**config.mk**
```make
export PLATFORM = ihp-sg13g2
export DESIGN_NAME = occupancy_updater_flat
export DESIGN_NICKNAME = d
export VERILOG_FILES = /design/src/rtl/occupancy_updater_pkg.sv /design/src/rtl/occupancy_updater_if.sv /design/src/rtl/occupancy_updater_saturate.sv /design/src/rtl/occupancy_updater.sv /design/src/flat_wrapper.sv
export SDC_FILE = /design/constraint.sdc
export NUM_CORES = 1
export LEC_CHECK = 0
export CORE_MARGIN = 20
export CORE_UTILIZATION = 62
export DETAILED_ROUTE_END_ITERATION = 6
export DONT_BUFFER_PORTS = 1
export PLACE_DENSITY = 0.81
export SLEW_MARGIN = 20
export SYNTH_ARGS = -nofsm -noshare
export SYNTH_HDL_FRONTEND = slang
export SYNTH_HIERARCHICAL = 1
export SYNTH_SLANG_ARGS = --single-unit
export TNS_END_PERCENT = 10
```
**constraint.sdc**
```tcl
create_clock -name clock -period 2.1 [get_ports clock]
set_clock_uncertainty 0.1 [all_clocks]
set_input_delay 0.42 -clock clock [delete_from_list [all_inputs] [get_ports clock]]
set_output_delay 0.42 -clock clock [all_outputs]
set_load 0.005 [all_outputs]
```
**src/rtl/occupancy_updater_pkg.sv**
```systemverilog
// occupancy_pkg: shared types and default increments for the occupancy-map updater
//   cell_t          signed log-odds cell value
//   updater_state_t IDLE accepts updates, CLEAR zeroes the map
package occupancy_pkg;
  localparam int CELL_BITS_DEFAULT = 8;
  localparam int OCC_INC_DEFAULT = 4;
  localparam int FREE_DEC_DEFAULT = 1;
  typedef logic signed [CELL_BITS_DEFAULT-1:0] cell_t;
  typedef enum logic {IDLE, CLEAR} updater_state_t;
endpackage

```
**src/rtl/occupancy_updater_if.sv**
```systemverilog
// occupancy_updater_if: update stream from the ray tracer plus the map RAM ports
//   write_enable/cell_is_free/cell_x/cell_y  per-cell update stream
//   clear/busy/update_dropped                map clear request and status
//   mem_*                                    simple dual-port RAM, 1-cycle read
interface occupancy_updater_if import occupancy_pkg::*; #(
  parameter int X_BITS = 5,
  parameter int Y_BITS = 5,
  parameter int CELL_BITS = CELL_BITS_DEFAULT
);
  logic write_enable, cell_is_free, clear, busy, update_dropped, mem_we;
  logic [X_BITS-1:0] cell_x;
  logic [Y_BITS-1:0] cell_y;
  logic [X_BITS+Y_BITS-1:0] mem_raddr, mem_waddr;
  logic signed [CELL_BITS-1:0] mem_rdata, mem_wdata;
  modport master(
    output write_enable, cell_is_free, cell_x, cell_y, clear, mem_rdata,
    input busy, update_dropped, mem_raddr, mem_waddr, mem_wdata, mem_we
  );
  modport slave(
    input write_enable, cell_is_free, cell_x, cell_y, clear, mem_rdata,
    output busy, update_dropped, mem_raddr, mem_waddr, mem_wdata, mem_we
  );
endinterface

```
**src/rtl/occupancy_updater_saturate.sv**
```systemverilog
// occupancy_saturate: operand plus OCC_INC or minus FREE_DEC, clamped to the signed cell range
//   operand  current cell value
//   is_free  1 subtracts FREE_DEC, 0 adds OCC_INC
//   result   clamped updated value
module occupancy_saturate #(
  parameter int CELL_BITS = 8,
  parameter int OCC_INC = 4,
  parameter int FREE_DEC = 1
)(
  input  logic signed [CELL_BITS-1:0] operand,
  input  logic                        is_free,
  output logic signed [CELL_BITS-1:0] result
);
  localparam logic signed [CELL_BITS:0] MAX = {2'b00, {(CELL_BITS-1){1'b1}}};
  localparam logic signed [CELL_BITS:0] MIN = {2'b11, {(CELL_BITS-1){1'b0}}};
  localparam logic signed [CELL_BITS:0] INC = OCC_INC[CELL_BITS:0];
  localparam logic signed [CELL_BITS:0] DEC = FREE_DEC[CELL_BITS:0];
  logic signed [CELL_BITS:0] ext, sum;
  assign ext = {operand[CELL_BITS-1], operand};
  assign sum = is_free ? ext - DEC : ext + INC;
  assign result = sum > MAX ? MAX[CELL_BITS-1:0] : sum < MIN ? MIN[CELL_BITS-1:0] : sum[CELL_BITS-1:0];
endmodule

```
**src/rtl/occupancy_updater.sv**
```systemverilog
// occupancy_updater: read-modify-write of occupancy log-odds cells, with map clear
//   clock  rising-edge clock
//   reset  asynchronous active-low reset
//   bus    update stream, status and map RAM ports (slave side)
module occupancy_updater import occupancy_pkg::*; #(
  parameter int X_BITS = 5,
  parameter int Y_BITS = 5,
  parameter int CELL_BITS = CELL_BITS_DEFAULT,
  parameter int OCC_INC = OCC_INC_DEFAULT,
  parameter int FREE_DEC = FREE_DEC_DEFAULT
)(
  input logic clock,
  input logic reset,
  occupancy_updater_if.slave bus
);
  localparam int ADDR_BITS = X_BITS + Y_BITS;
  updater_state_t state, state_next;
  logic s1_valid, s1_free, s1_fwd, clear_go, accept, dropped;
  logic [ADDR_BITS-1:0] s1_addr, count, addr;
  logic signed [CELL_BITS-1:0] s1_fwd_data, operand, result;
  assign addr = {bus.cell_y, bus.cell_x};
  assign bus.mem_raddr = addr;
  assign bus.busy = state == CLEAR || s1_valid;
  assign clear_go = state == IDLE && bus.clear && !bus.busy;
  assign accept = state == IDLE && bus.write_enable && !clear_go;
  // RAM returns old data on read-during-write, so a back-to-back hit uses the value being written
  assign operand = s1_fwd ? s1_fwd_data : bus.mem_rdata;
  assign bus.mem_we = bus.busy;
  assign bus.mem_waddr = state == CLEAR ? count : s1_addr;
  assign bus.mem_wdata = s1_valid ? result : '0;
  assign bus.update_dropped = dropped;
  occupancy_saturate #(.CELL_BITS(CELL_BITS), .OCC_INC(OCC_INC), .FREE_DEC(FREE_DEC)) u_sat (
    .operand(operand),
    .is_free(s1_free),
    .result(result)
  );
  always_comb begin
    state_next = state;
    state_next = clear_go ? CLEAR : (state == CLEAR && count == '1) ? IDLE : state;
  end
  always_ff @(posedge clock or negedge reset) begin
    if (!reset) begin
      state <= IDLE;
      count <= '0;
      s1_valid <= 1'b0;
      s1_free <= 1'b0;
      s1_fwd <= 1'b0;
      s1_addr <= '0;
      s1_fwd_data <= '0;
      dropped <= 1'b0;
    end else begin
      state <= state_next;
      count <= state == CLEAR ? count + 1'b1 : '0;
      s1_valid <= accept;
      s1_fwd <= accept && s1_valid && s1_addr == addr;
      if (accept) begin
        s1_addr <= addr;
        s1_free <= bus.cell_is_free;
        s1_fwd_data <= result;
      end
      dropped <= dropped | (bus.write_enable && (state == CLEAR || clear_go));
    end
  end
endmodule

```
**src/flat_wrapper.sv**
```systemverilog
// flat-port wrapper written by rule: the top's interface ports become plain ports
module occupancy_updater_flat import occupancy_pkg::*;
#(
  parameter int X_BITS = 5,
  parameter int Y_BITS = 5,
  parameter int CELL_BITS = CELL_BITS_DEFAULT,
  parameter int OCC_INC = OCC_INC_DEFAULT,
  parameter int FREE_DEC = FREE_DEC_DEFAULT
)
  (clock, reset, bus_write_enable, bus_cell_is_free, bus_cell_x, bus_cell_y, bus_clear, bus_mem_rdata, bus_busy, bus_update_dropped, bus_mem_raddr, bus_mem_waddr, bus_mem_wdata, bus_mem_we);
  occupancy_updater_if #(.X_BITS(X_BITS), .Y_BITS(Y_BITS), .CELL_BITS(CELL_BITS)) bus_i ();
  input logic clock;
  input logic reset;
  input wire logic [$bits(bus_i.write_enable)-1:0] bus_write_enable;
  input wire logic [$bits(bus_i.cell_is_free)-1:0] bus_cell_is_free;
  input wire logic [$bits(bus_i.cell_x)-1:0] bus_cell_x;
  input wire logic [$bits(bus_i.cell_y)-1:0] bus_cell_y;
  input wire logic [$bits(bus_i.clear)-1:0] bus_clear;
  input wire logic [$bits(bus_i.mem_rdata)-1:0] bus_mem_rdata;
  output wire logic [$bits(bus_i.busy)-1:0] bus_busy;
  output wire logic [$bits(bus_i.update_dropped)-1:0] bus_update_dropped;
  output wire logic [$bits(bus_i.mem_raddr)-1:0] bus_mem_raddr;
  output wire logic [$bits(bus_i.mem_waddr)-1:0] bus_mem_waddr;
  output wire logic [$bits(bus_i.mem_wdata)-1:0] bus_mem_wdata;
  output wire logic [$bits(bus_i.mem_we)-1:0] bus_mem_we;
  assign bus_i.write_enable = bus_write_enable;
  assign bus_i.cell_is_free = bus_cell_is_free;
  assign bus_i.cell_x = bus_cell_x;
  assign bus_i.cell_y = bus_cell_y;
  assign bus_i.clear = bus_clear;
  assign bus_i.mem_rdata = bus_mem_rdata;
  assign bus_busy = bus_i.busy;
  assign bus_update_dropped = bus_i.update_dropped;
  assign bus_mem_raddr = bus_i.mem_raddr;
  assign bus_mem_waddr = bus_i.mem_waddr;
  assign bus_mem_wdata = bus_i.mem_wdata;
  assign bus_mem_we = bus_i.mem_we;
  occupancy_updater #(.X_BITS(X_BITS), .Y_BITS(Y_BITS), .CELL_BITS(CELL_BITS), .OCC_INC(OCC_INC), .FREE_DEC(FREE_DEC)) u_core (.clock(clock), .reset(reset), .bus(bus_i));
endmodule
```
==> impl_metrics.tcl, run 1 <==
set metrics [dict create \
    status "completed" \
    min_period_over_period_pct 96.6 \
    ant_nets 0 \
    syn2layout_area_growth_pct 2.66 \
    postCtsHoldBufs 0 \
    synthCells 209 \
    grt_max_degree 34 \
    drt_iter0_drc 100 \
    synthFlopType "dfrbpq_1" \
    syn_area_um2 3690 \
    clk_pin_slew_ns 0.04 \
    die_h_um 117 \
    rows 19 \
    cts.path.max_buffers 2 \
    post_drt_wl_per_cell_um 30.1 \
    hp-class "in -> async" \
    powerDensity_nw_per_um2 419 \
    portBuffers 0 \
    peakVddDrop_mv 2.69 \
    criticalPathCategory "reg -> out" \
    grt_pass1_wl_um 9950 \
    grt_pass1_vias 1506 \
    timing.hold.ws_ns 0.194 \
    rsz0062_at_grt "yes" \
    synth_comb_area_leader "simple AND/OR/NAND/NOR gates" \
    maxSlewHeadroom_pct 88.0 \
    critPathCaptureType "output pin" \
    dieArea_um2 13700 \
    synth.avg_cell_area_um2 17.6 \
    clk_latency_ns 0.22 \
    synth-compound-area-share_pct 5.91 \
    swShare_pct 20.3 \
    ys_types 31 \
    leakage_nw 127 \
    fmax_mhz 493 \
    clock_power_share_pct 20.3 \
    grt_overflow 0 \
    path_buf_inv 0 \
    fp.dieW_um 117 \
    p_seq_share_pct 66.1 \
    yosys_warnings 5 \
    drc_errors 0 \
    dp_hpwl_um 5120 \
    track_usage_pct 6.66 \
    setup_viol 0 \
    synth-seq-cells 33 \
    cts_buffers 9 \
    cp-start-kind "flip-flop" \
    drt-total-wl_um 6630 \
    final_nets 238 \
    synth_nets 232 \
    critical_path.slowest_cell "dfrbpq_2" \
    slowest_delay_ns 0.26 \
    drtPass1Iterations 4 \
    drive_above_1_share_pct 9.09 \
    synth_xor_area_share_pct 6.70 \
    place_congestion 0.517 \
    required_ns 1.58 \
    muxShareOfSynthArea_pct 18.3 \
    synth-simple-area-share_pct 19.1 \
    period_minus_slack_ns 2.03 \
    htree_levels 3 \
    internal-power_mw 1.26 \
    yosysSeqAreaShare_pct 43.9 \
    vias 1476 \
    post_drt_via_cell_ratio 6.71 \
    critical_path.cell_chain "mux2_2 -> nor2b_2 -> nand3_1 -> xor2_1 -> a221oi_1 -> and2_1" \
    drv_slew 0 \
    num_io_pins 54 \
    coreArea_um2 5520 \
    path_max_fanout 8 \
    maxCapViolCount 0 \
    finalPower_mw 1.59 \
    hold_viol_final 0 \
    crit_family "simple AND/OR/NAND/NOR gates" \
    nFillCells 266 \
    cts_tree "built" \
    worstMarginPinSlew_ns 0.300 \
    drv_fanout 0 \
    clockRootBuffer "buf_4" \
    cts_sinks 33 \
    initial_core_util_pct 66.8 \
    antenna_found_initial 0 \
    p_comb_share_pct 13.6 \
    cp_data_arrival_time_ns 1.51 \
    insertedDiodeCount 0 \
    switchingPower_mw 0.322 \
    num_tap_cells 0 \
]
cells by family (layout without fill, tap and decap cells):
logic type | Yosys count | count (layout)
DFF | 33 | 33
AOI/OAI and AO/OA | 21 | 21
buffers and inverters | 28 | 39
and+or+nand+nor | 73 | 73
xor gates and xnor gates | 17 | 17
muxes | 37 | 37
stage by stage:
stage	setup slack [ns]	cells	TNS, ns	cell area [µm²]	util, %
finish	0.0706	220	0	3780	68.6
global route	-0.00972	220	-0.0112	3780	68.6
global placement	0.271	201	0	3590	65.0
detailed placement	0.195	201	0	3590	65.0
floorplan	0.333	209	0	3690	-
CTS	0.0435	217	0	3760	68.1
cell usage after synthesis (all sizes together) (5+ instances only):
| library cell | count | area [µm²] |
|---|---|---|
| xnor2 | 5 | 72.6 |
| nor3 | 10 | 120 |
| o21ai | 7 | 63.5 |
| mux2 | 37 | 673 |
| nand3 | 6 | 54.4 |
| xor2 | 12 | 174 |
| a21oi | 7 | 63.5 |
| buf | 18 | 172 |
| and2 | 10 | 90.7 |
| nand4 | 7 | 76.2 |
| or2 | 5 | 45.4 |
| inv | 10 | 54.4 |
| nor2 | 16 | 120 |
| nand2 | 7 | 50.8 |
| dfrbpq | 33 | 1620 |
per-layer routing:
layer	wire (µm)	global-route usage, %
Metal2	3750	18.2
Metal3	2640	9.52
Metal4	244	0
Metal5	0	0
worst paths after layout:
path,startpoint,endpoint,slack [ns],depth (start not counted)
worst max-delay path,u_core/s1_fwd$_DFF_PN0_,bus_mem_wdata[6],0.07,6
worst min-delay path,reset,u_core/count[7]$_DFF_PN0_,0.19,0
worst max register to register,u_core/s1_fwd$_DFF_PN0_,u_core/s1_fwd_data[6]$_DFFE_PN0P_,0.54,7
worst min register to register,u_core/bus.update_dropped$_DFF_PN0_,u_core/bus.update_dropped$_DFF_PN0_,0.22,2
max in group asynchronous,reset,u_core/s1_fwd_data[2]$_DFFE_PN0P_,1.68,0
min in group clock,u_core/bus.update_dropped$_DFF_PN0_,u_core/bus.update_dropped$_DFF_PN0_,0.22,2
power by group through the flow:
| stage | clock (mW) | sequential, mW | combinational (mW) |
|---|---|---|---|
| 2_1_floorplan | 0 | 1.04 | 0.186 |
| 3_3_place_gp | 0 | 1.05 | 0.207 |
| 3_5_place_dp | 0 | 1.06 | 0.215 |
| 4_1_cts | 0.329 | 1.05 | 0.218 |
| 5_1_grt | 0.358 | 1.05 | 0.239 |
| 6_report | 0.322 | 1.05 | 0.215 |
final cells by class:
class / count / area [µm²] / area share, %
clock inverter: 7 / 38.1 / 1.01
multi-input combinational: 148 / 1850 / 48.8
inverter: 10 / 54.4 / 1.44
sequential: 33 / 1620 / 42.8
clock buffer: 9 / 131 / 3.45
timing repair buffer: 13 / 94.3 / 2.49
flip-flops by register name, summed over array words and instances (netlist names):
register / flops
u_core/count: 10
u_core/s1_valid: 1
u_core/bus.update_dropped: 1
u_core/s1_fwd: 1
u_core/state: 1
u_core/s1_free: 1
u_core/s1_addr: 10
u_core/s1_fwd_data: 8
repair_timing:
action | CTS | global route
resized for setup | 1 | 2
pin swaps | 0 | 4
setup buffers | 0 | 3
cloned | 0 | 0
setup endpoints to repair | 2 | 4
placed cells by master (no fill, tap or decap), types with 9 or more instances in the layout:
| cell | n |
|---|---|
| mux2_1 | 35 |
| xor2_1 | 12 |
| inv_1 | 17 |
| nor2_1 | 14 |
| and2_1 | 10 |
| buf_1 | 13 |
| buf_4 | 9 |
| dfrbpq_1 | 32 |
(Power assumes the default switching activity.)
==> inputs of run 2 (changes only) <==
--- a/config.mk
+++ b/config.mk
@@ -9,7 +9,8 @@
 export CORE_UTILIZATION = 62
 export DETAILED_ROUTE_END_ITERATION = 6
 export DONT_BUFFER_PORTS = 1
-export PLACE_DENSITY = 0.81
+export GPL_TIMING_DRIVEN = 0
+export PLACE_DENSITY = 0.87
 export SLEW_MARGIN = 20
 export SYNTH_ARGS = -nofsm -noshare
 export SYNTH_HDL_FRONTEND = slang
==> run 2 against run 1 <==
Register-to-register slack worse by 0.08 ns. Wire length up 14%. Final cell count up 10%. Sequential share of layout area down 2.2 points. Sequential power about the same. Combinational power up 11%. Core utilization up 3.8 points. Maximum frequency down 2.6%. Critical path depth up 1. Final area up 5.5%. First-iteration DRC count up 18%.
==> impl_metrics.tcl, run 2 (synthesis gave the netlist of run 1 again) <==
set metrics [dict create \
    status "completed" \
    drt_iter0_drc 118 \
    num_io_pins 54 \
    dpl_cell_area_um2 3740 \
    grt_pass1_vias 1609 \
    worstMarginPinSlew_ns 0.242 \
    initial_core_util_pct 66.8 \
    drtPass1Iterations 4 \
    required_ns 1.58 \
    grt_max_degree 34 \
    clockRootBuffer "buf_4" \
    cts_tree "built" \
    layout_commonest_cell "mux2_1" \
    antenna_found_initial 0 \
    crit_top_cell "nand4_1" \
    final_nets 260 \
    clk_latency_ns 0.22 \
    peakVddDrop_mv 3.71 \
    num_tap_cells 0 \
    hp-class "in -> async" \
    critical_path.cell_chain "buf_1 -> mux2_2 -> nor2_1 -> nand4_1 -> nand3_1 -> nand4_1 -> and2_1" \
    dieArea_um2 13700 \
    coreArea_um2 5520 \
    syn2layout_area_growth_pct 8.32 \
    post_drt_via_cell_ratio 6.93 \
    critical_path.slowest_cell "dfrbpq_2" \
    critPathCaptureType "output pin" \
    r2r_slack_ns 0.46 \
    track_usage_pct 7.44 \
    fmax_mhz 480 \
    min_period_over_period_pct 99.2 \
    cts_sinks 33 \
    fin_setup_tns_ns 0 \
    htree_levels 3 \
    leakage_nw 122 \
    finalPower_mw 1.62 \
    ant_nets 0 \
    maxSlewHeadroom_pct 90.4 \
    path_buf_inv 1 \
    drt-total-wl_um 7540 \
    post_drt_wl_per_cell_um 31.1 \
    criticalPathCategory "reg -> out" \
    layout_setup_ws_ns 0.0171 \
    final_cells 242 \
    grt_overflow 0 \
    drive_above_1_share_pct 10.7 \
    cts.path.max_buffers 2 \
    period_minus_slack_ns 2.08 \
    fp.dieW_um 117 \
    cp_data_arrival_time_ns 1.56 \
    rows 19 \
    setup_viol 0 \
    drv_slew 0 \
    maxCapViolCount 0 \
    die_h_um 117 \
    insertedDiodeCount 0 \
    vias 1678 \
    hold_viol_final 0 \
    dp_hpwl_um 5600 \
    fin_area_um2 3990 \
    path_max_fanout 7 \
    place_congestion 0.543 \
    clk_pin_slew_ns 0.04 \
    place_inst 217 \
    pre_cts_ws_ns 0.0138 \
    grt_pass1_wl_um 11100 \
    r2r_end "u_core/s1_fwd_data[3]$_DFFE_PN0P_" \
    layout_common_cells "mux2_1, dfrbpq_1, buf_1, inv_1, nor2_1" \
    timing.hold.ws_ns 0.195 \
    drv_fanout 0 \
    reg.largest.list "u_core/count x10, u_core/s1_addr x10, u_core/s1_fwd_data x8" \
    r2r_cells 8 \
    portBuffers 0 \
    cts_buffers 9 \
    crit_family "simple AND/OR/NAND/NOR gates" \
    cp-start-kind "flip-flop" \
    drc_errors 0 \
    finish.utilization_pct 72.4 \
    powerDensity_nw_per_um2 405 \
    slowest_delay_ns 0.24 \
    r2r_start "u_core/s1_fwd$_DFF_PN0_" \
]
run 2: cell types whose count changed in the layout (fill, tap and decap cells not counted), sizes merged:
cell | previous run | this run
buf | 22 | 44
run 2: cell type report:
cell class,count,area [µm²]
Buffer,17,165
Clock buffer,9,131
Inverter,10,54.4
Fill cell,233,1520
Clock inverter,7,38.1
Timing Repair Buffer,18,140
Sequential cell,33,1620
Multi-Input combinational cell,148,1850
run 2: timing repair:
| item | in CTS | in global routing |
|---|---|---|
| pin swaps | 1 | 5 |
| hold buffers | 0 | 0 |
| setup endpoints to repair | 8 | 7 |
| setup buffers | 2 | 8 |
| gates resized for setup | 2 | 3 |
run 2: routing by layer:
| layer | wire length, µm | vias to the layer above | global-route usage (%) |
|---|---|---|---|
| Metal4 | 633 | 3 | 0.0344 |
| Metal5 | 10 | - | 0 |
| Metal2 | 3980 | 775 | 20.4 |
| Metal1 | - | 799 | - |
| Metal3 | 2910 | 101 | 10.6 |
run 2: worst max-delay path by stage:
stage	startpoint	end	slack, ns	cells after the start
after CTS	u_core/s1_fwd$_DFF_PN0_	bus_mem_wdata[6]	0.01	7
after floorplan	bus_mem_rdata[0]	bus_mem_wdata[6]	0.33	6
after detailed placement	u_core/s1_fwd$_DFF_PN0_	bus_mem_wdata[6]	0.01	8
after global routing	u_core/s1_fwd$_DFF_PN0_	bus_mem_wdata[3]	-0.03	7
after global placement	u_core/s1_fwd$_DFF_PN0_	bus_mem_wdata[2]	0.19	7
final	u_core/s1_fwd$_DFF_PN0_	bus_mem_wdata[3]	0.02	7
run 2: power by group:
group | switching (mW) | total (mW) | internal [mW]
Sequential | 0.0668 | 1.05 | 0.982
Clock | 0.164 | 0.331 | 0.167
Combinational | 0.115 | 0.238 | 0.122
==> inputs of run 3 (changes only) <==
--- a/config.mk
+++ b/config.mk
@@ -5,6 +5,7 @@
 export SDC_FILE = /design/constraint.sdc
 export NUM_CORES = 1
 export LEC_CHECK = 0
+export ABC_AREA = 1
 export CORE_MARGIN = 20
 export CORE_UTILIZATION = 62
 export DETAILED_ROUTE_END_ITERATION = 6
==> run 3 against run 2 <==
Clock-buffer cell count did not move. Core utilization fell by 0.73 points. Sequential share of layout area rose by 1.2 points. Critical path depth rose by 2. Die area fell by 2.0%. Flip-flop and latch count did not move. First-iteration DRC count rose by 3.4%. Critical endpoint is now bus_mem_wdata[4]. Worst hold slack improved by 0.0059 ns. Largest power group unchanged. Worst setup slack improved by 0.082 ns. Wire length fell by 14%. Sequential power rose by 4%. Total power rose by 2.5%.
==> impl_metrics.tcl, run 3 <==
set metrics [dict create \
    fp.dieW_um 116 \
    dpl_cell_area_um2 3620 \
    routed-wl-metal3_um 2850 \
    synth-seq-cells 33 \
    htree_levels 3 \
    coreArea_um2 5410 \
    dieArea_um2 13400 \
    portBuffers 0 \
    synth_nets 266 \
    reg.largest.list "u_core/count x10, u_core/s1_addr x10, u_core/s1_fwd_data x8" \
    fmax_mhz 500 \
    synth.avg_cell_area_um2 14.7 \
    synthFlopType "dfrbpq_1" \
    min_period_over_period_pct 95.3 \
    insertedDiodeCount 0 \
    layout_commonest_cell "inv_1" \
    drc_errors 0 \
    drive_above_1_share_pct 9.82 \
    finish.utilization_pct 71.6 \
    synthCells 243 \
    synth_commonest_cells "inv_1, nand2_1, dfrbpq_1" \
    post_drt_wl_per_cell_um 23.7 \
    maxCapViolCount 0 \
    yosys_warnings 5 \
    peakVddDrop_mv 2.48 \
    powerDensity_nw_per_um2 427 \
    drv_slew 0 \
    drt_iter0_drc 122 \
    clk_pin_slew_ns 0.04 \
    rsz0062_at_grt "yes" \
    final_cells 275 \
    grt_pass1_wl_um 10100 \
    dp_hpwl_um 5060 \
    drtPass1Iterations 4 \
    grt_max_degree 34 \
    num_io_pins 54 \
    rows 19 \
    num_tap_cells 0 \
    post_drt_via_cell_ratio 5.91 \
    nFillCells 264 \
    cts_tree "built" \
    setup_viol 0 \
    track_usage_pct 6.75 \
    synth_most_common_cell "inv_1" \
    cp-start-kind "flip-flop" \
    cts_sinks 33 \
    cp_data_arrival_time_ns 1.48 \
    final_nets 293 \
    layout_common_cells "inv_1, nand2_1, dfrbpq_1, buf_1" \
    ys_types 26 \
    antenna_found_initial 0 \
    die_h_um 116 \
    grt_pass1_vias 1627 \
    initial_core_util_pct 66.0 \
    clk_latency_ns 0.22 \
    criticalPathCategory "reg -> out" \
    required_ns 1.58 \
    hold_viol_final 0 \
    critPathCaptureType "output pin" \
    fin_area_um2 3880 \
    leakage_nw 115 \
    cts.path.max_buffers 2 \
    period_minus_slack_ns 2.00 \
    yosysTopAreaCell "dfrbpq_1" \
    place_congestion 0.550 \
    drv_fanout 0 \
    path_max_fanout 6 \
    status "completed" \
    cts_buffers 9 \
    synth_top_area_share_pct 45.3 \
    vias 1626 \
    synthTopCellsByArea "dfrbpq_1, mux2_1, nand2_1" \
    clockRootBuffer "buf_4" \
    place_inst 250 \
    syn_area_um2 3570 \
    yosysSeqAreaShare_pct 45.3 \
    maxSlewHeadroom_pct 92.0 \
    metal4_length_um 176 \
    hp-class "reg -> reg" \
    worstMarginPinSlew_ns 0.200 \
    wl_metal2_um 3490 \
    syn2layout_area_growth_pct 8.53 \
    grt_overflow 0 \
    ant_nets 0 \
    drt-total-wl_um 6520 \
]
## run 3: cell types whose count changed after synthesis, sizes merged, moves of 6 or more
cell,previous run,this run
nand2,7,38
mux2,37,21
a21oi,7,13
and2,10,1
o21ai,7,16
inv,10,40
xor2,12,1
## run 3: cell type report
cell class	instances	area, µm²	area share (%)
multi-input cells	152	1570	40.5
plain buffers	17	163	4.21
inverters	40	223	5.76
clock buffers	9	131	3.37
flip-flops and latches	33	1620	41.7
clock inverters	7	38.1	0.983
repair buffers	17	132	3.42
## run 3: path summary, 6_finish.rpt
path / from / to / slack (ns) / cells past startpoint
worst max-delay path: u_core/s1_fwd$_DFF_PN0_ / bus_mem_wdata[4] / 0.1 / 9
worst min-delay path: u_core/bus.update_dropped$_DFF_PN0_ / u_core/bus.update_dropped$_DFF_PN0_ / 0.20 / 1
worst max register to register: u_core/s1_fwd$_DFF_PN0_ / u_core/s1_fwd_data[4]$_DFFE_PN0P_ / 0.58 / 8
worst min register to register: u_core/bus.update_dropped$_DFF_PN0_ / u_core/bus.update_dropped$_DFF_PN0_ / 0.20 / 1
max in group asynchronous: reset / u_core/count[7]$_DFF_PN0_ / 1.66 / 0
min in group asynchronous: reset / u_core/count[9]$_DFF_PN0_ / 0.21 / 0
## run 3: metal layers
| metal | GRT usage, % | vias to the layer above | share of wire, % |
|---|---|---|---|
| Metal3 | 10.4 | 38 | 44 |
| Metal2 | 17.5 | 727 | 54 |
| Metal4 | 0 | 0 | 2.7 |
| Metal5 | 0 | - | 0 |
| Metal1 | - | 861 | - |
## run 3: repair_timing
| action | CTS | global route |
|---|---|---|
| resized for setup | 2 | 1 |
| pin swaps | 1 | 4 |
| hold buffers | 0 | 0 |
| setup endpoints to repair | 8 | 8 |
| setup buffers | 2 | 8 |
## run 3: logic make-up after synthesis
logic type	after synthesis	synth area share [%]
mux	21	10.7
compound gates	37	9.95
buf+inv	58	11.0
xor+xnor	8	3.25
simple gates	86	19.9
flops	33	45.3
## run 3: per-stage QoR
stage	total power, mW	setup TNS [ns]	hold WS (ns)	setup WS (ns)
after global placement	1.33	0	0.185	0.0711
after CTS	1.67	0	0.206	0.0312
after detailed placement	1.35	0	0.196	0.0150
final	1.66	0	0.201	0.0991
after floorplan	1.28	0	0.169	0.312
after global routing	1.74	-0.0539	0.186	-0.0244
## run 3: worst max-delay path, cell delays in order, from the launching register on
cell	delay, ns
dfrbpq_2	0.23
mux2_2	0.22
nor3_2	0.16
nand3_1	0.15
nor2_1	0.09
nand2_1	0.11
nor2_2	0.12
a21oi_1	0.08
nand2_1	0.06
inv_1	0.05
## run 3: where the power goes
part	total, mW	switching (mW)	internal [mW]
logic	0.249	0.133	0.116
clock network	0.316	0.150	0.167
registers	1.09	0.0661	1.03
